File: config.mk
export PLATFORM = ihp-sg13g2
export DESIGN_NAME = segrw_init_seq
export DESIGN_NICKNAME = d
export VERILOG_FILES = /design/src/rtl/segrw_pkg.sv /design/src/rtl/segrw_tok_slot.sv /design/src/rtl/segrw_init_seq.sv
export SDC_FILE = /design/constraint.sdc
export NUM_CORES = 1
export LEC_CHECK = 0
export BUFFER_PORTS_ARGS = -buffer_cell sg13g2_buf_2
export CAP_MARGIN = 10
export CORE_ASPECT_RATIO = 0.7
export CORE_MARGIN = 22
export CORE_UTILIZATION = 55
export CTS_BUF_LIST = sg13g2_buf_8
export CTS_CLUSTER_DIAMETER = 150
export DETAILED_ROUTE_END_ITERATION = 12
export PLACE_DENSITY_LB_ADDON = 0.2
export SLEW_MARGIN = 15
export SYNTH_ARGS = -nofsm -noshare
export SYNTH_HDL_FRONTEND = slang
export SYNTH_SLANG_ARGS = --single-unit
File: constraint.sdc
create_clock -name clock -period 2.73 [get_ports clock]
set_clock_uncertainty 0.15 [all_clocks]
set_input_delay 0.273 -clock clock [delete_from_list [all_inputs] [get_ports clock]]
set_output_delay 0.273 -clock clock [all_outputs]
set_load 0.02 [all_outputs]
File: src/rtl/segrw_pkg.sv
// Shared types and defaults for the segrw initiator: FSM state encoding,
// default widths and the width helper for the read-credit counter.
package segrw_pkg;

  typedef enum logic [2:0] {
    IDLE,
    LOAD,
    ISSUE,
    EOS,
    DRAIN,
    FIN
  } state_e;

  localparam int AW_DEF      = 16;
  localparam int DW_DEF      = 32;
  localparam int LW_DEF      = 8;
  localparam int MAX_OUT_DEF = 4;

  // Bits needed to count 0..n-1; never less than one bit.
  function automatic int clog2(input int n);
    int r;
    r = 0;
    while ((1 << r) < n) r++;
    return (r < 1) ? 1 : r;
  endfunction

endpackage

File: src/rtl/segrw_tok_slot.sv
// One output-stream token register: holds v/e/d until the consumer takes it and
// remembers that it was taken so the three streams of an op can be joined.
module segrw_tok_slot #(
  parameter int W = 1
) (
  input  logic         clock,
  input  logic         reset,
  input  logic         load,
  input  logic         load_e,
  input  logic [W-1:0] load_d,
  input  logic         b,
  output logic         v,
  output logic         e,
  output logic [W-1:0] d,
  output logic         taken
);

  logic taken_q;

  // A load always follows (or coincides with) the take of the previous token,
  // so it wins over the transfer branch.
  always_ff @(posedge clock) begin
    if (reset) begin
      v       <= 1'b0;
      e       <= 1'b0;
      taken_q <= 1'b0;
    end else if (load) begin
      v       <= 1'b1;
      e       <= load_e;
      taken_q <= 1'b0;
    end else if (v && !b) begin
      v       <= 1'b0;
      e       <= 1'b0;
      taken_q <= 1'b1;
    end
  end

  // NOTE: payload registers carry no reset; they are only observed while v=1.
  always_ff @(posedge clock) begin
    if (load) d <= load_d;
  end

  // Counting the in-flight transfer lets an op retire in its first ISSUE cycle.
  assign taken = taken_q | (v & ~b);

endmodule

File: src/rtl/segrw_init_seq.sv
// Segment read/write initiator: turns one burst command into addr/dataW/write
// token triples and forwards returning read data. Option macro: SEGRW_EOS_EN.
module segrw_init_seq
  import segrw_pkg::*;
#(
  parameter int AW      = AW_DEF,
  parameter int DW      = DW_DEF,
  parameter int LW      = LW_DEF,
  parameter int MAX_OUT = MAX_OUT_DEF
) (
  input  logic          clock,
  input  logic          reset,
  input  logic          cmd_v,
  output logic          cmd_b,
  input  logic [AW-1:0] cmd_base,
  input  logic [LW-1:0] cmd_len,
  input  logic          cmd_wr,
  input  logic          wsrc_v,
  input  logic          wsrc_e,
  output logic          wsrc_b,
  input  logic [DW-1:0] wsrc_d,
  output logic          addr_v,
  output logic          addr_e,
  input  logic          addr_b,
  output logic [AW-1:0] addr_d,
  output logic          dataW_v,
  output logic          dataW_e,
  input  logic          dataW_b,
  output logic [DW-1:0] dataW_d,
  output logic          write_v,
  output logic          write_e,
  input  logic          write_b,
  output logic          write_d,
  input  logic          dataR_v,
  input  logic          dataR_e,
  output logic          dataR_b,
  input  logic [DW-1:0] dataR_d,
  output logic          rdo_v,
  output logic          rdo_e,
  input  logic          rdo_b,
  output logic [DW-1:0] rdo_d,
  output logic          done,
  output logic          err
);

  localparam int CW = clog2(MAX_OUT + 1);

`ifdef SEGRW_EOS_EN
  localparam state_e AFTER_LAST = EOS;
`else
  localparam state_e AFTER_LAST = DRAIN;
`endif

  state_e        state;
  logic [AW-1:0] addr_q;
  logic [LW-1:0] rem_q;
  logic          wr_q;
  logic [CW-1:0] outst;

  logic          taken_a, taken_w, taken_k, all_taken;
  logic          wsrc_fire, wsrc_err, credit_ok, load_op, load_eos, retire;
  logic          slot_load;
  logic [AW-1:0] ld_addr;
  logic [DW-1:0] ld_data;
  logic          ld_write;
  logic          dr_fire, ret_dec, dr_err, iss_inc;

  assign wsrc_b    = reset | !(state == LOAD && wr_q);
  assign wsrc_fire = wsrc_v & ~wsrc_b;
  assign wsrc_err  = wsrc_fire & wsrc_e;
  assign credit_ok = outst < CW'(MAX_OUT);
  assign load_op   = (state == LOAD) && (wr_q ? (wsrc_fire && !wsrc_e) : credit_ok);
  assign all_taken = taken_a & taken_w & taken_k;
  assign retire    = (state == ISSUE) && all_taken;

`ifdef SEGRW_EOS_EN
  assign load_eos = retire && (rem_q == LW'(1));
`else
  assign load_eos = 1'b0;
`endif

  assign slot_load = load_op | load_eos;
  assign ld_addr   = load_eos ? '0 : addr_q;
  assign ld_data   = (load_eos || !wr_q) ? '0 : wsrc_d;
  assign ld_write  = !load_eos && wr_q;

  segrw_tok_slot #(.W(AW)) u_addr (
    .clock(clock), .reset(reset), .load(slot_load), .load_e(load_eos), .load_d(ld_addr),
    .b(addr_b), .v(addr_v), .e(addr_e), .d(addr_d), .taken(taken_a)
  );

  segrw_tok_slot #(.W(DW)) u_dataw (
    .clock(clock), .reset(reset), .load(slot_load), .load_e(load_eos), .load_d(ld_data),
    .b(dataW_b), .v(dataW_v), .e(dataW_e), .d(dataW_d), .taken(taken_w)
  );

  segrw_tok_slot #(.W(1)) u_write (
    .clock(clock), .reset(reset), .load(slot_load), .load_e(load_eos), .load_d(ld_write),
    .b(write_b), .v(write_v), .e(write_e), .d(write_d), .taken(taken_k)
  );

  // Read return path is a zero-latency pass-through; reset only closes it.
  assign dataR_b = reset | rdo_b;
  assign rdo_v   = dataR_v & ~reset;
  assign rdo_e   = dataR_e & ~reset;
  assign rdo_d   = dataR_d;

  assign dr_fire = dataR_v & ~dataR_b;
  assign ret_dec = dr_fire && !dataR_e && (outst != '0);
  assign dr_err  = dr_fire && (dataR_e || (outst == '0));
  assign iss_inc = retire && !wr_q;

  // NOTE: all state below is non-blocking so every branch sees start-of-cycle values.
  always_ff @(posedge clock) begin
    if (reset) begin
      state  <= IDLE;
      cmd_b  <= 1'b1;
      done   <= 1'b0;
      err    <= 1'b0;
      outst  <= '0;
      addr_q <= '0;
      rem_q  <= '0;
      wr_q   <= 1'b0;
    end else begin
      done <= (state == FIN);
      if (dr_err || wsrc_err) err <= 1'b1;

      case ({iss_inc, ret_dec})
        2'b10:   outst <= outst + CW'(1);
        2'b01:   outst <= outst - CW'(1);
        default: ;
      endcase

      case (state)
        IDLE: begin
          if (cmd_v && !cmd_b) begin
            addr_q <= cmd_base;
            rem_q  <= cmd_len;
            wr_q   <= cmd_wr;
            cmd_b  <= 1'b1;
            state  <= (cmd_len == '0) ? FIN : LOAD;
          end else begin
            cmd_b <= 1'b0;
          end
        end
        LOAD: begin
          if (load_op) state <= ISSUE;
        end
        ISSUE: begin
          if (all_taken) begin
            addr_q <= addr_q + AW'(1);
            rem_q  <= rem_q - LW'(1);
            state  <= (rem_q != LW'(1)) ? LOAD : AFTER_LAST;
          end
        end
`ifdef SEGRW_EOS_EN
        EOS: begin
          if (all_taken) state <= DRAIN;
        end
`endif
        DRAIN: begin
          if (outst == '0) state <= FIN;
        end
        FIN: begin
          state <= IDLE;
          cmd_b <= 1'b0;
        end
        default: state <= IDLE;
      endcase
    end
  end

endmodule
# Word level (Yosys, flattened, before mapping)
# Index checks and enable logic that the tools add are counted.
dict set report op_classes {
  n_addsub 4
  n_lt_le_gt_ge 1
  n_eq_ne 11
  mux 23
  n_bitwise 21
  reduce_logical 36
}
# op n
set op_table {}
lappend op_table {{16-bit 2-to-1 mux} 2}
lappend op_table {{16-bit one-hot mux with 2 select lines} 1}
lappend op_table {{3-bit 2-to-1 mux} 6}
lappend op_table {{16-bit by 1-bit adder with 16-bit output (second input constant)} 1}
lappend op_table {{8-bit 2-to-1 mux} 2}
lappend op_table {{8-bit one-hot mux with 2 select lines} 1}
lappend op_table {{1-bit logical AND} 12}
lappend op_table {{3-bit one-hot mux with 4 select lines} 1}
lappend op_table {{2-bit nonzero test} 6}
lappend op_table {{1-bit bitwise AND} 10}
lappend op_table {{1-bit logical NOT} 8}
lappend op_table {{8-bit logical NOT} 1}
lappend op_table {{1-bit 2-to-1 mux} 8}
lappend op_table {{2-bit inequality test (second input constant)} 4}
lappend op_table {{8-bit by 1-bit inequality test with 1-bit output (second input constant)} 1}
lappend op_table {{8-bit by 1-bit subtractor with 8-bit output (second input constant)} 1}
lappend op_table {{3-bit equality test (second input constant)} 2}
lappend op_table {{3-bit logical NOT} 2}
lappend op_table {{1-bit NOT} 6}
lappend op_table {{3-bit one-hot mux with 2 select lines} 1}
lappend op_table {{1-bit bitwise OR} 5}
lappend op_table {{4-bit AND reduction} 1}
lappend op_table {{3-bit by 1-bit adder with 3-bit output (second input constant)} 1}
lappend op_table {{3-bit by 1-bit equality test with 1-bit output (second input constant)} 1}
lappend op_table {{other kinds (11)} 12}
dict set report totals {
  ff_bits 89
  out_inout_bits 94
  word_cells 113
}

# Depth between registers and ports, before layout
# Gate-level depths: netlist of run 1.
dict set report depth {
  ltp_word 11
  mapped_depth 9
}

# Cells and area by module
# From an unflattened synthesis of run 1, not the netlist that was laid out.
dict set report unflattened {
  cells_unflattened 502
  area_unflattened_um2 8971.9
}
# mod n_inst cells_per_inst area_each_um2 seq_area_each_um2
set by_module_without_submodules {}
lappend by_module_without_submodules {segrw_init_seq 1 359 4720.9 1665.6}
lappend by_module_without_submodules {{segrw_tok_slot at u_dataw} 1 81 2567.3 1714.6}
lappend by_module_without_submodules {{segrw_tok_slot at u_addr} 1 47 1373.5 930.8}
lappend by_module_without_submodules {{segrw_tok_slot at u_write} 1 15 310.2 196.0}

# Worst setup path after synthesis of run 1
# Ideal clock, no wire load.
dict set report synth_timing {
  kind {input to register}
  from {input reset}
  to {register outst[2]}
  setup_time_ns 0.122
  t_arrival_ns 1.140
  required_ns 2.458
  path_slack_ns 1.318
  path_stages 7
  path_buffers 2
  cell_sequence {buf_4 > or2_1 > buf_1 > nor4_2 > nand3b_1 > mux2_1 > mux2_1}
}
dict set report synth_between {
  elab_chain_len 7
}
# element line_no
set synth_rtl {}
lappend synth_rtl {{start: declaration} segrw_init_seq.sv:12} ;# input logic reset,
lappend synth_rtl {{1-bit bitwise OR *} segrw_init_seq.sv:103} ;# assign dataR_b = reset | rdo_b;
lappend synth_rtl {{named net dataR_b} segrw_init_seq.sv:36} ;# output logic dataR_b,
lappend synth_rtl {{1-bit NOT *} segrw_init_seq.sv:108} ;# assign dr_fire = dataR_v & ~dataR_b;
lappend synth_rtl {{1-bit bitwise AND *} segrw_init_seq.sv:108}
lappend synth_rtl {{1-bit logical AND * (2 in a row)} segrw_init_seq.sv:109} ;# assign ret_dec = dr_fire && !dataR_e && (outst != '0);
lappend synth_rtl {{2-bit by 1-bit equality test with 1-bit output or 2-bit equality test (tied branches)} segrw_init_seq.sv:128} ;# case ({iss_inc, ret_dec})
lappend synth_rtl {{3-bit one-hot mux with 2 select lines or 2-bit nonzero test (tied branches)} -}
lappend synth_rtl {{end signal: assignment} segrw_init_seq.sv:129} ;# 2'b10: outst <= outst + CW'(1);
lappend synth_rtl {{end signal: assignment} segrw_init_seq.sv:130} ;# 2'b01: outst <= outst - CW'(1);
lappend synth_rtl {{end: declaration} segrw_init_seq.sv:58} ;# logic [CW-1:0] outst;
# The timed path passes the listed nets; every way through them passes the cells marked *.
# A chain may end at the register's enable or synchronous reset.

# Final worst setup path of run 1
dict set report layout_timing {
  from {register state[2]}
  to {register u_dataw.d[10]}
}
dict set report layout_between {
  elab_chain_len 9
}
# element line_no
set layout_rtl {}
lappend layout_rtl {{start: declaration} segrw_init_seq.sv:54} ;# state_e state;
lappend layout_rtl {{start signal: assignment} segrw_init_seq.sv:141} ;# state <= (cmd_len == '0) ? FIN : LOAD;
lappend layout_rtl {{start signal: assignment} segrw_init_seq.sv:153} ;# state <= (rem_q != LW'(1)) ? LOAD : AFTER_LAST;
lappend layout_rtl {{3-bit by 1-bit equality test with 1-bit output *} {segrw_init_seq.sv:68, segrw_init_seq.sv:72}}
lappend layout_rtl {{1-bit logical AND} segrw_init_seq.sv:68} ;# assign wsrc_b = reset | !(state == LOAD && wr_q);
lappend layout_rtl {{1-bit logical NOT} segrw_init_seq.sv:68}
lappend layout_rtl {{1-bit bitwise OR} segrw_init_seq.sv:68}
lappend layout_rtl {{1-bit NOT} segrw_init_seq.sv:69} ;# assign wsrc_fire = wsrc_v & ~wsrc_b;
lappend layout_rtl {{1-bit bitwise AND} segrw_init_seq.sv:69}
lappend layout_rtl {{1-bit logical AND} segrw_init_seq.sv:72} ;# assign load_op = (state == LOAD) && (wr_q ? (wsrc_fire && !wsrc_e) : credit_ok);
lappend layout_rtl {{1-bit 2-to-1 mux} segrw_init_seq.sv:72}
lappend layout_rtl {{1-bit logical AND *} segrw_init_seq.sv:72}
lappend layout_rtl {{end signal: assignment} segrw_tok_slot.sv:40} ;# if (load) d <= load_d;
lappend layout_rtl {{end: declaration} segrw_tok_slot.sv:14} ;# output logic [W-1:0] d,
# Mark *: on every way between the ends. The rest lies on a longest branch, timed or not.

==> flow_summary.html, run 1 <==
<table>
<tr><th>Metric</th><th>Value</th></tr>
<tr><th colspan="2">Outcome</th></tr>
<tr><td>Run status</td><td>finished with violations</td></tr>
<tr><td>Failing checks</td><td>max-fanout violations</td></tr>
<tr><th colspan="2">Global route</th></tr>
<tr><td>GRT Metal4 Usage</td><td>0.332%</td></tr>
<tr><td>GR Util Metal3</td><td>13.6%</td></tr>
<tr><td>GRT Resource Usage Total</td><td>8.76%</td></tr>
<tr><td>Wire length of the first global-routing pass</td><td>29.4 mm</td></tr>
<tr><td>Global-route layer with the greatest usage</td><td>Metal2</td></tr>
<tr><td>Via count of the first global-routing pass</td><td>4469</td></tr>
<tr><td>Metal2 capacity usage during global routing</td><td>22.4%</td></tr>
<tr><td>Final global-route overflow total</td><td>0</td></tr>
<tr><td>Initial antenna violation count</td><td>0</td></tr>
<tr><td>Maximum number of pins on one net before global-route repair</td><td>17</td></tr>
<tr><th colspan="2">Logic synthesis</th></tr>
<tr><td>Mapped Cells</td><td>561</td></tr>
<tr><td>Count of distinct cell types in the synthesized netlist</td><td>34</td></tr>
<tr><td>Avg Synthesized Cell Area</td><td>15.6 sq um</td></tr>
<tr><td>Post-Synthesis Cell Area</td><td>0.00874 sq mm</td></tr>
<tr><td>Number of register bits inferred by synthesis</td><td>89</td></tr>
<tr><td>Synthesis Warnings</td><td>1</td></tr>
<tr><td>Sequential cell area fraction in the yosys report</td><td>49.9%</td></tr>
<tr><th colspan="2">Place</th></tr>
<tr><td>Placed instance count</td><td>743</td></tr>
<tr><td>Routability Congestion</td><td>0.575</td></tr>
<tr><td>Detail Placement HPWL</td><td>15.4 mm</td></tr>
<tr><td>Cell Area, Placed</td><td>0.0102 sq mm</td></tr>
<tr><td>Total of buffers placed on input and output ports</td><td>126</td></tr>
<tr><th colspan="2">Clock network</th></tr>
<tr><td>Cell at the root of the clock tree</td><td>sg13g2_buf_8</td></tr>
<tr><td>Clock insertion delay at the later pin of the skew report</td><td>0.23 ns</td></tr>
<tr><td>Htree depth</td><td>4</td></tr>
<tr><td>Maximum buffer depth of the clock tree</td><td>2</td></tr>
<tr><td>Number of post-CTS setup repair buffers</td><td>0</td></tr>
<tr><td>Number of buffers created by CTS</td><td>17</td></tr>
<tr><td>TritonCTS clock tree</td><td>built</td></tr>
<tr><td>Clock Sinks</td><td>89</td></tr>
<tr><td># resized after CTS</td><td>0</td></tr>
<tr><td>Post-CTS Hold Fix Bufs</td><td>0</td></tr>
<tr><td>Clock transition at the registers of the reported paths</td><td>0.03 ns</td></tr>
<tr><th colspan="2">Final layout</th></tr>
<tr><td>Diodes inserted</td><td>0</td></tr>
<tr><td>Final nets</td><td>862</td></tr>
<tr><td>Share of layout cells above drive strength 1</td><td>19.3%</td></tr>
<tr><td>Layout Area Growth over Synthesis</td><td>21.5%</td></tr>
<tr><td>Commonest non-fill, non-tap cells in the layout</td><td>126 x sg13g2_buf_2, 89 x sg13g2_dfrbpq_1, 89 x sg13g2_tiehi</td></tr>
<tr><td>Number of standard cells in the final layout excluding fillers</td><td>767</td></tr>
<tr><td>Commonest non-fill, non-tap cell in the layout</td><td>sg13g2_buf_2</td></tr>
<tr><td>Post-route cell area</td><td>0.0106 sq mm</td></tr>
<tr><th colspan="2">STA</th></tr>
<tr><td>Setup Total Neg Slack</td><td>0 ns</td></tr>
<tr><td>RSZ-0062 raised after global routing</td><td>no</td></tr>
<tr><td>Final critical-path share of the clock period</td><td>66.5%</td></tr>
<tr><td>Rel. slew slack</td><td>85.5%</td></tr>
<tr><td>Worst-margin pin slew</td><td>0.365 ns</td></tr>
<tr><td>Post-route minimum period</td><td>1.81 ns</td></tr>
<tr><td>Slew Viols, Final</td><td>0</td></tr>
<tr><td>Number of hold violations in the final report</td><td>0</td></tr>
<tr><td>Highest clock rate</td><td>551 MHz</td></tr>
<tr><td>Pins over their fanout limit</td><td>1</td></tr>
<tr><td>Endpoints failing setup</td><td>0</td></tr>
<tr><th colspan="2">Floorplanning</th></tr>
<tr><td>Well tap count</td><td>0</td></tr>
<tr><td>Core Region</td><td>0.0153 sq mm</td></tr>
<tr><td>Effective utilization at floorplan</td><td>57.0%</td></tr>
<tr><td>Chip Width</td><td>195 microns</td></tr>
<tr><td>I/O pin count</td><td>194</td></tr>
<tr><td>DIE HEIGHT</td><td>149 microns</td></tr>
<tr><td>Std cell rows</td><td>27</td></tr>
<tr><td>Total die area</td><td>0.0291 sq mm</td></tr>
<tr><th colspan="2">Setup path</th></tr>
<tr><td>Data arrival time of the worst path</td><td>1.77 ns</td></tr>
<tr><td>Endpoint type of the worst setup path</td><td>flop</td></tr>
<tr><td>Kind of launch point of the worst setup path</td><td>flop</td></tr>
<tr><td>Critical path class</td><td>reg2reg</td></tr>
<tr><td>Required time of the worst setup path</td><td>2.69 ns</td></tr>
<tr><td>Largest fanout of any net on the critical path</td><td>8</td></tr>
<tr><th colspan="2">Routing</th></tr>
<tr><td>Metal4 wire len</td><td>737 microns</td></tr>
<tr><td>Routed length on Metal3</td><td>8.25 mm</td></tr>
<tr><td>DR iter-0 viols</td><td>343</td></tr>
<tr><td>Detailed-routing wirelength on Metal2</td><td>9.99 mm</td></tr>
<tr><td>DRC violation count after routing</td><td>0</td></tr>
<tr><td>Antenna Violating Nets Remaining</td><td>0</td></tr>
<tr><td>Detailed Route WL</td><td>19.0 mm</td></tr>
<tr><td>Routed length per instance</td><td>24.7 microns</td></tr>
<tr><td>Detailed-route via count</td><td>4390</td></tr>
<tr><td>First-pass iteration count of the detailed router</td><td>4</td></tr>
<tr><td>Mean number of vias per cell</td><td>5.72</td></tr>
<tr><th colspan="2">Flow run</th></tr>
<tr><td>Max-capacitance violation count</td><td>0</td></tr>
<tr><th colspan="2">Hold path</th></tr>
<tr><td>Worst min path class</td><td>in2reg</td></tr>
<tr><th colspan="2">Power and ir drop</th></tr>
<tr><td>IR Drop Worst-Case VDD</td><td>4.96 mV</td></tr>
<tr><td>Total power</td><td>3.81 mW</td></tr>
<tr><td>Static leakage power</td><td>348 nW</td></tr>
<tr><td>Total power density per cell area</td><td>359 mW/mm^2</td></tr>
</table>
kinds of logic after synthesis:
kind of cell              synth area share [%]
other                                    0.166
AOI/OAI and AO/OA                         15.4
and+or+nand+nor                           18.9
DFF                                       49.9
xor gates and xnor gates                 0.332
muxes                                     4.15
buffers and inverters                     11.2
cell type report:
type	instances	area [sq um]
sequential	89	4360
fill	765	4720
clock buffer	17	401
inverter	56	305
clock inverter	7	38.1
multi-input combinational	338	3390
tie	92	668
timing repair buffer	168	1460
layer usage:
metal	up-vias	part of all wire [%]
Metal5	-	0
Metal4	0	3.9
Metal3	151	43
Metal2	1995	53
Metal1	2244	-
cell usage after synthesis:
cell / n / share of area [%]
sg13g2_nand2b_2: 1 / 0.17
sg13g2_a221oi_1: 19 / 3.2
sg13g2_buf_2: 17 / 1.8
sg13g2_and3_1: 4 / 0.58
sg13g2_inv_1: 56 / 3.5
sg13g2_xnor2_1: 2 / 0.33
sg13g2_nor2b_1: 12 / 1.2
sg13g2_nor4_1: 5 / 0.62
sg13g2_and2_1: 6 / 0.62
sg13g2_a22oi_1: 8 / 0.99
sg13g2_buf_4: 3 / 0.50
sg13g2_nor2_2: 1 / 0.12
sg13g2_nor4_2: 1 / 0.25
sg13g2_nand4_1: 5 / 0.62
sg13g2_nand2b_1: 10 / 1.0
sg13g2_or3_1: 2 / 0.29
sg13g2_nand3b_1: 6 / 0.87
sg13g2_and4_1: 2 / 0.33
sg13g2_nand3_1: 13 / 1.3
sg13g2_mux2_1: 20 / 4.2
sg13g2_a21o_1: 11 / 1.6
sg13g2_buf_1: 52 / 4.3
sg13g2_or4_1: 3 / 0.50
sg13g2_or2_1: 18 / 1.9
sg13g2_buf_8: 4 / 1.1
sg13g2_tielo: 1 / 0.083
sg13g2_nor3_2: 1 / 0.19
sg13g2_a21oi_1: 19 / 2.0
sg13g2_nor3_1: 15 / 1.6
sg13g2_tiehi: 1 / 0.083
sg13g2_o21ai_1: 74 / 7.7
sg13g2_nor2_1: 19 / 1.6
sg13g2_dfrbpq_1: 89 / 50
sg13g2_nand2_1: 61 / 5.1
power by group:
group | switching [mW] | internal [mW]
registers | 0.106 | 2.05
logic | 0.500 | 0.354
clock network | 0.336 | 0.461
total | 0.943 | 2.87
through the flow:
stage | setup slack (ns) | hold WS [ns] | utilization [%]
2_1_floorplan | 1.32 | 0.120 | -
3_3_place_gp | 0.878 | 0.131 | 66.4
3_5_place_dp | 0.805 | 0.138 | 66.4
4_1_cts | 0.882 | 0.0368 | 69.2
5_1_grt | 0.755 | 0.0358 | 69.2
6_report | 0.916 | 0.0534 | 69.2
registers in the layout, indices dropped and copies added, names as in the netlist, 3 cells and up:
register,cells
u_dataw.d,32
addr_q,16
u_addr.d,16
rem_q,8
outst,3
state,3
critical path, stage by stage, from the launching register on:
cell,delay [ns]
sg13g2_dfrbpq_1,0.22
sg13g2_or2_1,0.14
sg13g2_or4_1,0.20
sg13g2_a21oi_1,0.29
sg13g2_buf_4,0.22
sg13g2_buf_1,0.17
sg13g2_buf_1,0.20
sg13g2_o21ai_1,0.09
final timing paths:
check	start	endpoint	slack, ns	cells after the start
setup / recovery	state[2]	u_dataw.d[10]	0.92	7
hold / removal	wsrc_d[24]	u_dataw.d[24]	0.05	3
setup reg to reg	state[2]	u_dataw.d[10]	0.92	7
hold reg to reg	u_write.taken_q	u_write.taken_q	0.15	2
Power figures use the tool's default switching activity.
==> run 2, diff against run 1 <==
- ABC_AREA: default -> 1
- CORE_UTILIZATION: 55 -> 51
- clock period: 2.73 -> 1.75 ns (I/O delays scaled with it)
==> run 2 against run 1 <==
  * The run still ends with max-fanout violations unresolved
  * Sequential share of layout area shrank 0.45 points
  * Non-clock buffer count grew 45
  * Register-to-register slack lost 0.85 ns
  * Total power grew 70%
  * Cell area grew 1.2%
==> flow_summary.html, run 2 <==
<table>
<tr><th>Metric</th><th>Value</th></tr>
<tr><th colspan="2">Outcome</th></tr>
<tr><td>Run status</td><td>finished with violations (unchanged)</td></tr>
<tr><td>Failing checks</td><td>max-fanout violations (unchanged)</td></tr>
<tr><th colspan="2">Floorplanning</th></tr>
<tr><td>Effective utilization at floorplan</td><td>52.4% (was 57.0%)</td></tr>
<tr><td>Chip Width</td><td>193 microns (was 195 microns)</td></tr>
<tr><td>Core Region</td><td>0.0152 sq mm (was 0.0153 sq mm)</td></tr>
<tr><td>I/O pin count</td><td>194 (unchanged)</td></tr>
<tr><td>Total die area</td><td>0.0287 sq mm (was 0.0291 sq mm)</td></tr>
<tr><td>Well tap count</td><td>0 (unchanged)</td></tr>
<tr><td>DIE HEIGHT</td><td>149 microns (about the same)</td></tr>
<tr><td>Std cell rows</td><td>27 (unchanged)</td></tr>
<tr><th colspan="2">Final layout</th></tr>
<tr><td>Final nets</td><td>886 (was 862)</td></tr>
<tr><td>Diodes inserted</td><td>0 (unchanged)</td></tr>
<tr><td>Layout Area Growth over Synthesis</td><td>34.9% (was 21.5%)</td></tr>
<tr><td>Largest reg by FF count</td><td>u_dataw.d (unchanged)</td></tr>
<tr><td>Commonest non-fill, non-tap cell in the layout</td><td>sg13g2_buf_2 (unchanged)</td></tr>
<tr><td>Number of standard cells in the final layout excluding fillers</td><td>791 (was 767)</td></tr>
<tr><td>Commonest non-fill, non-tap cells in the layout</td><td>133 x sg13g2_buf_2, 89 x sg13g2_tiehi, 87 x sg13g2_dfrbpq_1 (was 126 x sg13g2_buf_2, 89 x sg13g2_dfrbpq_1, 89 x sg13g2_tiehi)</td></tr>
<tr><td>Flip-flop count of the largest register after layout</td><td>32 (unchanged)</td></tr>
<tr><td>Share of layout cells above drive strength 1</td><td>22.0% (was 19.3%)</td></tr>
<tr><td>Fill cell count</td><td>711 (was 765)</td></tr>
<tr><td>Biggest regs</td><td>u_dataw.d: 32 flops, addr_q: 16 flops, u_addr.d: 16 flops (unchanged)</td></tr>
<tr><th colspan="2">Flow run</th></tr>
<tr><td>Max-capacitance violation count</td><td>0 (unchanged)</td></tr>
<tr><th colspan="2">Clock network</th></tr>
<tr><td>Clock Sinks</td><td>89 (unchanged)</td></tr>
<tr><td>Number of buffers created by CTS</td><td>17 (unchanged)</td></tr>
<tr><td>Clock transition at the registers of the reported paths</td><td>0.03 ns (about the same)</td></tr>
<tr><td>Cell at the root of the clock tree</td><td>sg13g2_buf_8 (unchanged)</td></tr>
<tr><td>TritonCTS clock tree</td><td>built (unchanged)</td></tr>
<tr><td>Clock insertion delay at the later pin of the skew report</td><td>0.23 ns (about the same)</td></tr>
<tr><td>Maximum buffer depth of the clock tree</td><td>2 (unchanged)</td></tr>
<tr><td>Htree depth</td><td>4 (unchanged)</td></tr>
<tr><th colspan="2">STA</th></tr>
<tr><td>Number of hold violations in the final report</td><td>0 (unchanged)</td></tr>
<tr><td>Highest clock rate</td><td>594 MHz (was 551 MHz)</td></tr>
<tr><td>Pins over their fanout limit</td><td>1 (unchanged)</td></tr>
<tr><td>RSZ-0062 raised after global routing</td><td>yes (was no)</td></tr>
<tr><td>Post-route minimum period</td><td>1.68 ns (was 1.81 ns)</td></tr>
<tr><td>Rel. slew slack</td><td>88.8% (was 85.5%)</td></tr>
<tr><td>Slew Viols, Final</td><td>0 (unchanged)</td></tr>
<tr><td>Endpoints failing setup</td><td>0 (unchanged)</td></tr>
<tr><td>Worst-margin pin slew</td><td>0.282 ns (was 0.365 ns)</td></tr>
<tr><td>Final critical-path share of the clock period</td><td>96.2% (was 66.5%)</td></tr>
<tr><th colspan="2">Logic synthesis</th></tr>
<tr><td>Mapped Cells</td><td>521 (was 561)</td></tr>
<tr><td>Dominant cell type by area after synthesis</td><td>sg13g2_dfrbpq_1 (unchanged)</td></tr>
<tr><td>Dominant cells by area after synthesis</td><td>sg13g2_dfrbpq_1 55%, sg13g2_o21ai_1 9.8%, sg13g2_nand2_1 7.5% (was sg13g2_dfrbpq_1 50%, sg13g2_o21ai_1 7.7%, sg13g2_nand2_1 5.1%)</td></tr>
<tr><td>Combinational family with the most area after synthesis</td><td>compound AO/OA/AOI/OAI gates (was simple AND/OR/NAND/NOR gates)</td></tr>
<tr><td>Top flip-flop cell by instance count after synthesis</td><td>sg13g2_dfrbpq_1 (unchanged)</td></tr>
<tr><td>Xor-xnor portion of the synthesized cell area</td><td>0.547% (was 0.332%)</td></tr>
<tr><td>Number of register bits inferred by synthesis</td><td>89 (unchanged)</td></tr>
<tr><td>Mux contribution to synthesized area</td><td>0.479% (was 4.15%)</td></tr>
<tr><td>Synth top cells by count</td><td>89 x sg13g2_dfrbpq_1, 86 x sg13g2_o21ai_1, 82 x sg13g2_nand2_1 (was 89 x sg13g2_dfrbpq_1, 74 x sg13g2_o21ai_1, 61 x sg13g2_nand2_1)</td></tr>
<tr><td>Area fraction in compound gates after synthesis</td><td>16.8% (was 15.4%)</td></tr>
<tr><td>Sequential cell area fraction in the yosys report</td><td>54.8% (was 49.9%)</td></tr>
<tr><td>Avg Synthesized Cell Area</td><td>15.3 sq um (was 15.6 sq um)</td></tr>
<tr><td>Count of distinct cell types in the synthesized netlist</td><td>31 (was 34)</td></tr>
<tr><td>Most frequently used cell type in the post-synthesis netlist</td><td>sg13g2_dfrbpq_1 (unchanged)</td></tr>
<tr><td>Share of Yosys cell area claimed by the top area cell type</td><td>54.8% (was 49.9%)</td></tr>
<tr><td>Simple-gate portion of the synthesized area</td><td>15.3% (was 18.9%)</td></tr>
<tr><td>Post-Synthesis Cell Area</td><td>0.00796 sq mm (was 0.00874 sq mm)</td></tr>
<tr><td>Synthesis Warnings</td><td>1 (unchanged)</td></tr>
<tr><th colspan="2">Setup path</th></tr>
<tr><td>Endpoint type of the worst setup path</td><td>flop (unchanged)</td></tr>
<tr><td>R2R cell count</td><td>11 (was 7)</td></tr>
<tr><td>Kind of launch point of the worst setup path</td><td>flop (unchanged)</td></tr>
<tr><td>Category of cells accounting for the largest share of critical-path delay</td><td>simple AND/OR/NAND/NOR gates (was buffers and inverters)</td></tr>
<tr><td>Cell-by-cell listing of the critical path</td><td>nand2_2 &gt; nor3_2 &gt; nand4_1 &gt; nor3_2 &gt; nand4_1 &gt; buf_1 &gt; inv_2 &gt; nand2_2 &gt; xnor2_1 &gt; a21o_1 &gt; a21oi_2 (was or2_1 &gt; or4_1 &gt; a21oi_1 &gt; buf_4 &gt; buf_1 &gt; buf_1 &gt; o21ai_1)</td></tr>
<tr><td>Slowest cell delay on critical path</td><td>0.20 ns (was 0.29 ns)</td></tr>
<tr><td>CP bufs+invs</td><td>2 (was 3)</td></tr>
<tr><td>Slowest cell on the critical path</td><td>sg13g2_nand4_1 (was sg13g2_a21oi_1)</td></tr>
<tr><td>Data arrival time of the worst path</td><td>1.63 ns (was 1.77 ns)</td></tr>
<tr><td>Critical path depth</td><td>11 (was 7)</td></tr>
<tr><td>Required time of the worst setup path</td><td>1.70 ns (was 2.69 ns)</td></tr>
<tr><td>Critical path class</td><td>reg2reg (unchanged)</td></tr>
<tr><td>Largest fanout of any net on the critical path</td><td>3 (was 8)</td></tr>
<tr><th colspan="2">Global route</th></tr>
<tr><td>Initial antenna violation count</td><td>0 (unchanged)</td></tr>
<tr><td>Final global-route overflow total</td><td>0 (unchanged)</td></tr>
<tr><td>GRT Resource Usage Total</td><td>8.67% (was 8.76%)</td></tr>
<tr><td>Wire length of the first global-routing pass</td><td>28.0 mm (was 29.4 mm)</td></tr>
<tr><td>Via count of the first global-routing pass</td><td>4180 (was 4469)</td></tr>
<tr><td>Maximum number of pins on one net before global-route repair</td><td>17 (unchanged)</td></tr>
<tr><th colspan="2">Routing</th></tr>
<tr><td>DRC violation count after routing</td><td>0 (unchanged)</td></tr>
<tr><td>Antenna Violating Nets Remaining</td><td>0 (unchanged)</td></tr>
<tr><td>Metal4 wire len</td><td>715 microns (was 737 microns)</td></tr>
<tr><td>DR iter-0 viols</td><td>267 (was 343)</td></tr>
<tr><td>Detailed-routing wirelength on Metal2</td><td>10.0 mm (was 9.99 mm)</td></tr>
<tr><td>Routed length per instance</td><td>23.7 microns (was 24.7 microns)</td></tr>
<tr><td>Detailed-route via count</td><td>4153 (was 4390)</td></tr>
<tr><td>Detailed Route WL</td><td>18.7 mm (was 19.0 mm)</td></tr>
<tr><td>Routed length on Metal3</td><td>7.97 mm (was 8.25 mm)</td></tr>
<tr><td>Mean number of vias per cell</td><td>5.25 (was 5.72)</td></tr>
<tr><td>Top metal layer carrying routed signals</td><td>Metal5 (was Metal4)</td></tr>
<tr><td>First-pass iteration count of the detailed router</td><td>4 (unchanged)</td></tr>
<tr><th colspan="2">Power and ir drop</th></tr>
<tr><td>Gate power share</td><td>26.0% (was 22.4%)</td></tr>
<tr><td>IR Drop Worst-Case VDD</td><td>12.5 mV (was 4.96 mV)</td></tr>
<tr><td>Static leakage power</td><td>349 nW (was 348 nW)</td></tr>
<tr><td>Total power density per cell area</td><td>602 mW/mm^2 (was 359 mW/mm^2)</td></tr>
<tr><td>Total power</td><td>6.46 mW (was 3.81 mW)</td></tr>
<tr><td>Internal power contribution</td><td>4.72 mW (was 2.87 mW)</td></tr>
<tr><td>Clk pwr share</td><td>19.1% (was 20.9%)</td></tr>
<tr><td>Sw Pwr</td><td>1.74 mW (was 943 uW)</td></tr>
<tr><td>Net switching fraction of the power</td><td>27.0% (was 24.7%)</td></tr>
<tr><td>Portion of total power attributed to sequential cells</td><td>54.9% (was 56.7%)</td></tr>
<tr><th colspan="2">Hold path</th></tr>
<tr><td>Worst hold path stage count</td><td>3 (unchanged)</td></tr>
<tr><td>Worst min path class</td><td>in2reg (unchanged)</td></tr>
<tr><th colspan="2">Place</th></tr>
<tr><td>Total of buffers placed on input and output ports</td><td>126 (unchanged)</td></tr>
<tr><td>Placed instance count</td><td>721 (was 743)</td></tr>
<tr><td>Detail Placement HPWL</td><td>14.2 mm (was 15.4 mm)</td></tr>
<tr><td>Routability Congestion</td><td>0.548 (was 0.575)</td></tr>
</table>
-- run 2: final cells by class --
class	instances	area (sq um)	area share, %
Multi-Input combinational cell	289	2650	24.6
Inverter	84	468	4.36
Timing Repair Buffer	213	2160	20.1
Clock buffer	17	401	3.73
Clock inverter	7	38.1	0.355
Sequential cell	89	4360	40.6
Tie cell	92	668	6.22
-- run 2: what timing repair did --
| action | CTS | global route |
|---|---|---|
| endpoints found under the hold margin | 39 | 0 |
| endpoints found under the setup margin | 0 | 36 |
| hold buffers | 39 | 0 |
| resized for setup | 0 | 12 |
| setup buffers | 0 | 7 |
-- run 2: cells by family (layout without fill, tap and decap cells) --
kind of cell    count (synthesis)  count (layout)
simple gates                  150             150
buf+inv                       141             321
compound gates                134             134
flops                          89              89
xor+xnor                        3               3
other cells                     2              92
mux                             2               2
-- run 2: power groups by stage --
stage               Combinational, mW  Sequential (mW)  Clock, mW
detailed placement               1.57             3.57          0
floorplan                       0.973             3.62          0
global route                     1.86             3.57       1.33
global placement                 1.52             3.56          0
finish                           1.68             3.55       1.24
CTS                              1.63             3.54       1.26
-- run 2: worst paths after layout --
check,end,from,slack (ns)
max,addr_q[13],addr_q[1],0.07
min,addr_q[11],cmd_base[11],0.03
max reg2reg,addr_q[13],addr_q[1],0.07
min reg2reg,u_dataw.d[14],u_dataw.d[14],0.14
-- run 2: worst reg2reg max path, delay by kind of cell, from the launching register on --
kind	cells	stage delay, ns
flops	1	0.19
buf+inv	2	0.16
simple gates	6	0.77
xor+xnor	1	0.10
compound gates	2	0.18
-- run 2: metal layers --
| layer | global-route usage (%) | up-vias |
|---|---|---|
| Metal5 | 0 | - |
| Metal4 | 0.238 | 2 |
| Metal3 | 13.1 | 132 |
| Metal2 | 22.4 | 1847 |
| Metal1 | - | 2172 |
-- run 2: stage by stage --
step           instance area (sq um)  TNS, ns  hold WS [ns]  util [%]  setup slack [ns]
2_1_floorplan                   8610        0         0.124         -             0.203
3_3_place_gp                    9580        0         0.126      63.1             0.121
3_5_place_dp                    9580        0         0.133      63.1            0.0459
4_1_cts                        10700        0        0.0184      70.2            0.0282
5_1_grt                        10700   -0.197       0.00843      70.7           -0.0618
6_report                       10700        0        0.0295      70.7            0.0673
==> run 3, diff against run 2 <==
- CORE_UTILIZATION: 51 -> 55
- clock period: 1.75 -> 2.1 ns (I/O delays scaled with it)
==> run 3 against run 2 <==
  * The flow still finishes with violations (max-fanout violations)
  * Critical path depth unchanged
  * Final cell count decreased by 4.7%
  * Setup slack improved by 0.13 ns
  * Total power decreased by 18%
  * Non-clock buffer count decreased by 37
  * Critical path type is now in2reg
  * Largest power group unchanged
  * Highest routed layer is now Metal4
==> flow_summary.html, run 3 (synthesized netlist as in run 2, its figures left out) <==
<table>
<tr><th>Metric</th><th>Value</th></tr>
<tr><th colspan="2">Routing</th></tr>
<tr><td>Routed length per instance</td><td>22.1 microns (was 23.7 microns)</td></tr>
<tr><td>DRC violation count after routing</td><td>0 (unchanged)</td></tr>
<tr><td>DR iter-0 viols</td><td>289 (was 267)</td></tr>
<tr><td>Top metal layer carrying routed signals</td><td>Metal4 (was Metal5)</td></tr>
<tr><td>Metal4 wire len</td><td>449 microns (was 715 microns)</td></tr>
<tr><td>Detailed-route via count</td><td>3956 (was 4153)</td></tr>
<tr><td>Detailed Route WL</td><td>16.7 mm (was 18.7 mm)</td></tr>
<tr><td>First-pass iteration count of the detailed router</td><td>4 (unchanged)</td></tr>
<tr><td>Antenna Violating Nets Remaining</td><td>0 (unchanged)</td></tr>
<tr><td>Mean number of vias per cell</td><td>5.25 (about the same)</td></tr>
<tr><td>Routed length on Metal3</td><td>7.53 mm (was 7.97 mm)</td></tr>
<tr><td>Detailed-routing wirelength on Metal2</td><td>8.70 mm (was 10.0 mm)</td></tr>
<tr><th colspan="2">Final layout</th></tr>
<tr><td>Final nets</td><td>849 (was 886)</td></tr>
<tr><td>Largest reg by FF count</td><td>u_dataw.d (unchanged)</td></tr>
<tr><td>Commonest non-fill, non-tap cells in the layout</td><td>127 x sg13g2_buf_2, 89 x sg13g2_dfrbpq_1, 89 x sg13g2_tiehi (was 133 x sg13g2_buf_2, 89 x sg13g2_tiehi, 87 x sg13g2_dfrbpq_1)</td></tr>
<tr><td>Biggest regs</td><td>u_dataw.d: 32 flops, addr_q: 16 flops, u_addr.d: 16 flops (unchanged)</td></tr>
<tr><td>Diodes inserted</td><td>0 (unchanged)</td></tr>
<tr><td>Area used by multi-input combinational logic</td><td>0.00264 sq mm (was 0.00265 sq mm)</td></tr>
<tr><td>Commonest non-fill, non-tap cell in the layout</td><td>sg13g2_buf_2 (unchanged)</td></tr>
<tr><td>Flip-flop count of the largest register after layout</td><td>32 (unchanged)</td></tr>
<tr><td>Fill cell count</td><td>674 (was 711)</td></tr>
<tr><td>Post-route cell area</td><td>0.0102 sq mm (was 0.0107 sq mm)</td></tr>
<tr><td>Share of layout cells above drive strength 1</td><td>21.4% (was 22.0%)</td></tr>
<tr><td>Footprint of the flip-flops and latches</td><td>0.00436 sq mm (about the same)</td></tr>
<tr><td>Layout Area Growth over Synthesis</td><td>28.1% (was 34.9%)</td></tr>
<tr><td>Number of standard cells in the final layout excluding fillers</td><td>754 (was 791)</td></tr>
<tr><th colspan="2">STA</th></tr>
<tr><td>Final critical-path share of the clock period</td><td>90.5%</td></tr>
<tr><td>Setup Total Neg Slack</td><td>0 ns (unchanged)</td></tr>
<tr><td>Worst-margin pin slew</td><td>0.323 ns (was 0.282 ns)</td></tr>
<tr><td>Post-route minimum period</td><td>1.90 ns</td></tr>
<tr><td>Final setup margin</td><td>0.200 ns (was 0.0673 ns)</td></tr>
<tr><td>Pins over their fanout limit</td><td>1 (unchanged)</td></tr>
<tr><td>Endpoints failing setup</td><td>0 (unchanged)</td></tr>
<tr><td>Slew Viols, Final</td><td>0 (unchanged)</td></tr>
<tr><td>Highest clock rate</td><td>526 MHz</td></tr>
<tr><td>Rel. slew slack</td><td>87.1% (was 88.8%)</td></tr>
<tr><td>Number of hold violations in the final report</td><td>0 (unchanged)</td></tr>
<tr><td>Worst hold slack</td><td>0.0122 ns (was 0.0295 ns)</td></tr>
<tr><td>RSZ-0062 raised after global routing</td><td>no (was yes)</td></tr>
<tr><th colspan="2">Setup path</th></tr>
<tr><td>Endpoint of the worst-slack reg-to-reg timing path</td><td>addr_q[9] (was addr_q[13])</td></tr>
<tr><td>Kind of launch point of the worst setup path</td><td>input pin (was flop)</td></tr>
<tr><td>Required time of the worst setup path</td><td>2.04 ns (was 1.70 ns)</td></tr>
<tr><td>Largest fanout of any net on the critical path</td><td>8 (was 3)</td></tr>
<tr><td>R2R cell count</td><td>10 (was 11)</td></tr>
<tr><td>Worst reg2reg setup slack</td><td>0.28 ns (was 0.07 ns)</td></tr>
<tr><td>Critical path class</td><td>in2reg (was reg2reg)</td></tr>
<tr><td>Data arrival time of the worst path</td><td>1.84 ns (was 1.63 ns)</td></tr>
<tr><td>Critical R2R Launch</td><td>state[1] (was addr_q[1])</td></tr>
<tr><td>Endpoint type of the worst setup path</td><td>flop (unchanged)</td></tr>
<tr><th colspan="2">Floorplanning</th></tr>
<tr><td>Core Region</td><td>0.0141 sq mm (was 0.0152 sq mm)</td></tr>
<tr><td>Well tap count</td><td>0 (unchanged)</td></tr>
<tr><td>Total die area</td><td>0.0272 sq mm (was 0.0287 sq mm)</td></tr>
<tr><td>Chip Width</td><td>188 microns (was 193 microns)</td></tr>
<tr><td>Std cell rows</td><td>26 (was 27)</td></tr>
<tr><td>Effective utilization at floorplan</td><td>56.4% (was 52.4%)</td></tr>
<tr><td>I/O pin count</td><td>194 (unchanged)</td></tr>
<tr><td>DIE HEIGHT</td><td>145 microns (was 149 microns)</td></tr>
<tr><th colspan="2">Clock network</th></tr>
<tr><td>Post-CTS Hold Fix Bufs</td><td>12 (was 39)</td></tr>
<tr><td>Htree depth</td><td>4 (unchanged)</td></tr>
<tr><td>Clock Sinks</td><td>89 (unchanged)</td></tr>
<tr><td># resized after CTS</td><td>0 (unchanged)</td></tr>
<tr><td>Clock transition at the registers of the reported paths</td><td>0.03 ns (about the same)</td></tr>
<tr><td>Maximum buffer depth of the clock tree</td><td>2 (unchanged)</td></tr>
<tr><td>Clock insertion delay at the later pin of the skew report</td><td>0.23 ns (about the same)</td></tr>
<tr><td>Number of buffers created by CTS</td><td>17 (unchanged)</td></tr>
<tr><td>Number of post-CTS setup repair buffers</td><td>0 (unchanged)</td></tr>
<tr><td>Cell at the root of the clock tree</td><td>sg13g2_buf_8 (unchanged)</td></tr>
<tr><td>TritonCTS clock tree</td><td>built (unchanged)</td></tr>
<tr><th colspan="2">Flow run</th></tr>
<tr><td>Max-capacitance violation count</td><td>0 (unchanged)</td></tr>
<tr><th colspan="2">Hold path</th></tr>
<tr><td>Worst min path class</td><td>in2reg (unchanged)</td></tr>
<tr><td>Startpoint of the tightest hold check path</td><td>wsrc_d[15] (was cmd_base[11])</td></tr>
<tr><td>Destination of the worst hold path</td><td>u_dataw.d[15] (was addr_q[11])</td></tr>
<tr><td>Worst hold path stage count</td><td>3 (unchanged)</td></tr>
<tr><th colspan="2">Power and ir drop</th></tr>
<tr><td>Total power density per cell area</td><td>517 mW/mm^2 (was 602 mW/mm^2)</td></tr>
<tr><td>Static leakage power</td><td>301 nW (was 349 nW)</td></tr>
<tr><td>IR Drop Worst-Case VDD</td><td>5.96 mV (was 12.5 mV)</td></tr>
<tr><th colspan="2">Place</th></tr>
<tr><td>Total of buffers placed on input and output ports</td><td>126 (unchanged)</td></tr>
<tr><td>Cell Area, Placed</td><td>0.00955 sq mm (was 0.00958 sq mm)</td></tr>
<tr><td>Placed instance count</td><td>717 (was 721)</td></tr>
<tr><td>Pre-CTS worst setup slack</td><td>0.308 ns (was 0.0459 ns)</td></tr>
<tr><td>Routability Congestion</td><td>0.559 (was 0.548)</td></tr>
<tr><td>Detail Placement HPWL</td><td>13.2 mm (was 14.2 mm)</td></tr>
<tr><th colspan="2">Outcome</th></tr>
<tr><td>Run status</td><td>finished with violations (unchanged)</td></tr>
<tr><td>Failing checks</td><td>max-fanout violations (unchanged)</td></tr>
<tr><th colspan="2">Global route</th></tr>
<tr><td>Wire length of the first global-routing pass</td><td>26.1 mm (was 28.0 mm)</td></tr>
<tr><td>Initial antenna violation count</td><td>0 (unchanged)</td></tr>
<tr><td>GRT Resource Usage Total</td><td>8.29% (was 8.67%)</td></tr>
<tr><td>Final global-route overflow total</td><td>0 (unchanged)</td></tr>
<tr><td>Via count of the first global-routing pass</td><td>4151 (was 4180)</td></tr>
<tr><td>Maximum number of pins on one net before global-route repair</td><td>17 (unchanged)</td></tr>
</table>
==> run 3: worst max path at each step <==
stage	to	start	depth (start not counted)	slack (ns)
finish	u_dataw.d[13]	reset	11	0.20
global route	u_dataw.d[15]	reset	11	0.08
CTS	u_dataw.d[13]	reset	11	0.22
detailed placement	addr_q[9]	state[1]	10	0.31
global placement	addr_q[15]	addr_q[1]	10	0.38
floorplan	u_dataw.d[13]	reset	12	0.55
==> run 3: layout make-up <==
type | instances | area share, %
clock buffer | 17 | 3.93
sequential | 89 | 42.8
tie | 92 | 6.55
clock inverter | 7 | 0.374
multi-input combinational | 289 | 25.9
timing repair buffer | 176 | 15.9
inverter | 84 | 4.57
==> run 3: critical path, stage by stage <==
cell and delay, ns:
sg13g2_dlygate4sd3_1 0.36, sg13g2_buf_2 0.11, sg13g2_inv_2 0.10, sg13g2_nand3_1 0.13
sg13g2_nor2b_1 0.10, sg13g2_nand2b_1 0.10, sg13g2_buf_1 0.15, sg13g2_buf_1 0.15
sg13g2_buf_1 0.14, sg13g2_buf_1 0.17, sg13g2_o21ai_1 0.12
==> run 3: per-stage QoR <==
stage	total power, mW	utilization [%]
after floorplan	3.83	-
after detailed placement	4.23	67.7
after CTS	5.29	72.2
after global placement	4.19	67.7
after global routing	5.53	72.3
final	5.27	72.3
==> run 3: power breakdown <==
group	switching, mW	internal, mW
Clock	0.429	0.599
Sequential	0.147	2.81
Combinational	0.829	0.461
==> run 3: layer usage <==
metal / up-vias / global-route usage (%)
Metal1: 2100 / -
Metal2: 1765 / 20.2
Metal3: 91 / 13.5
Metal4: 0 / 0.229
Metal5: - / 0
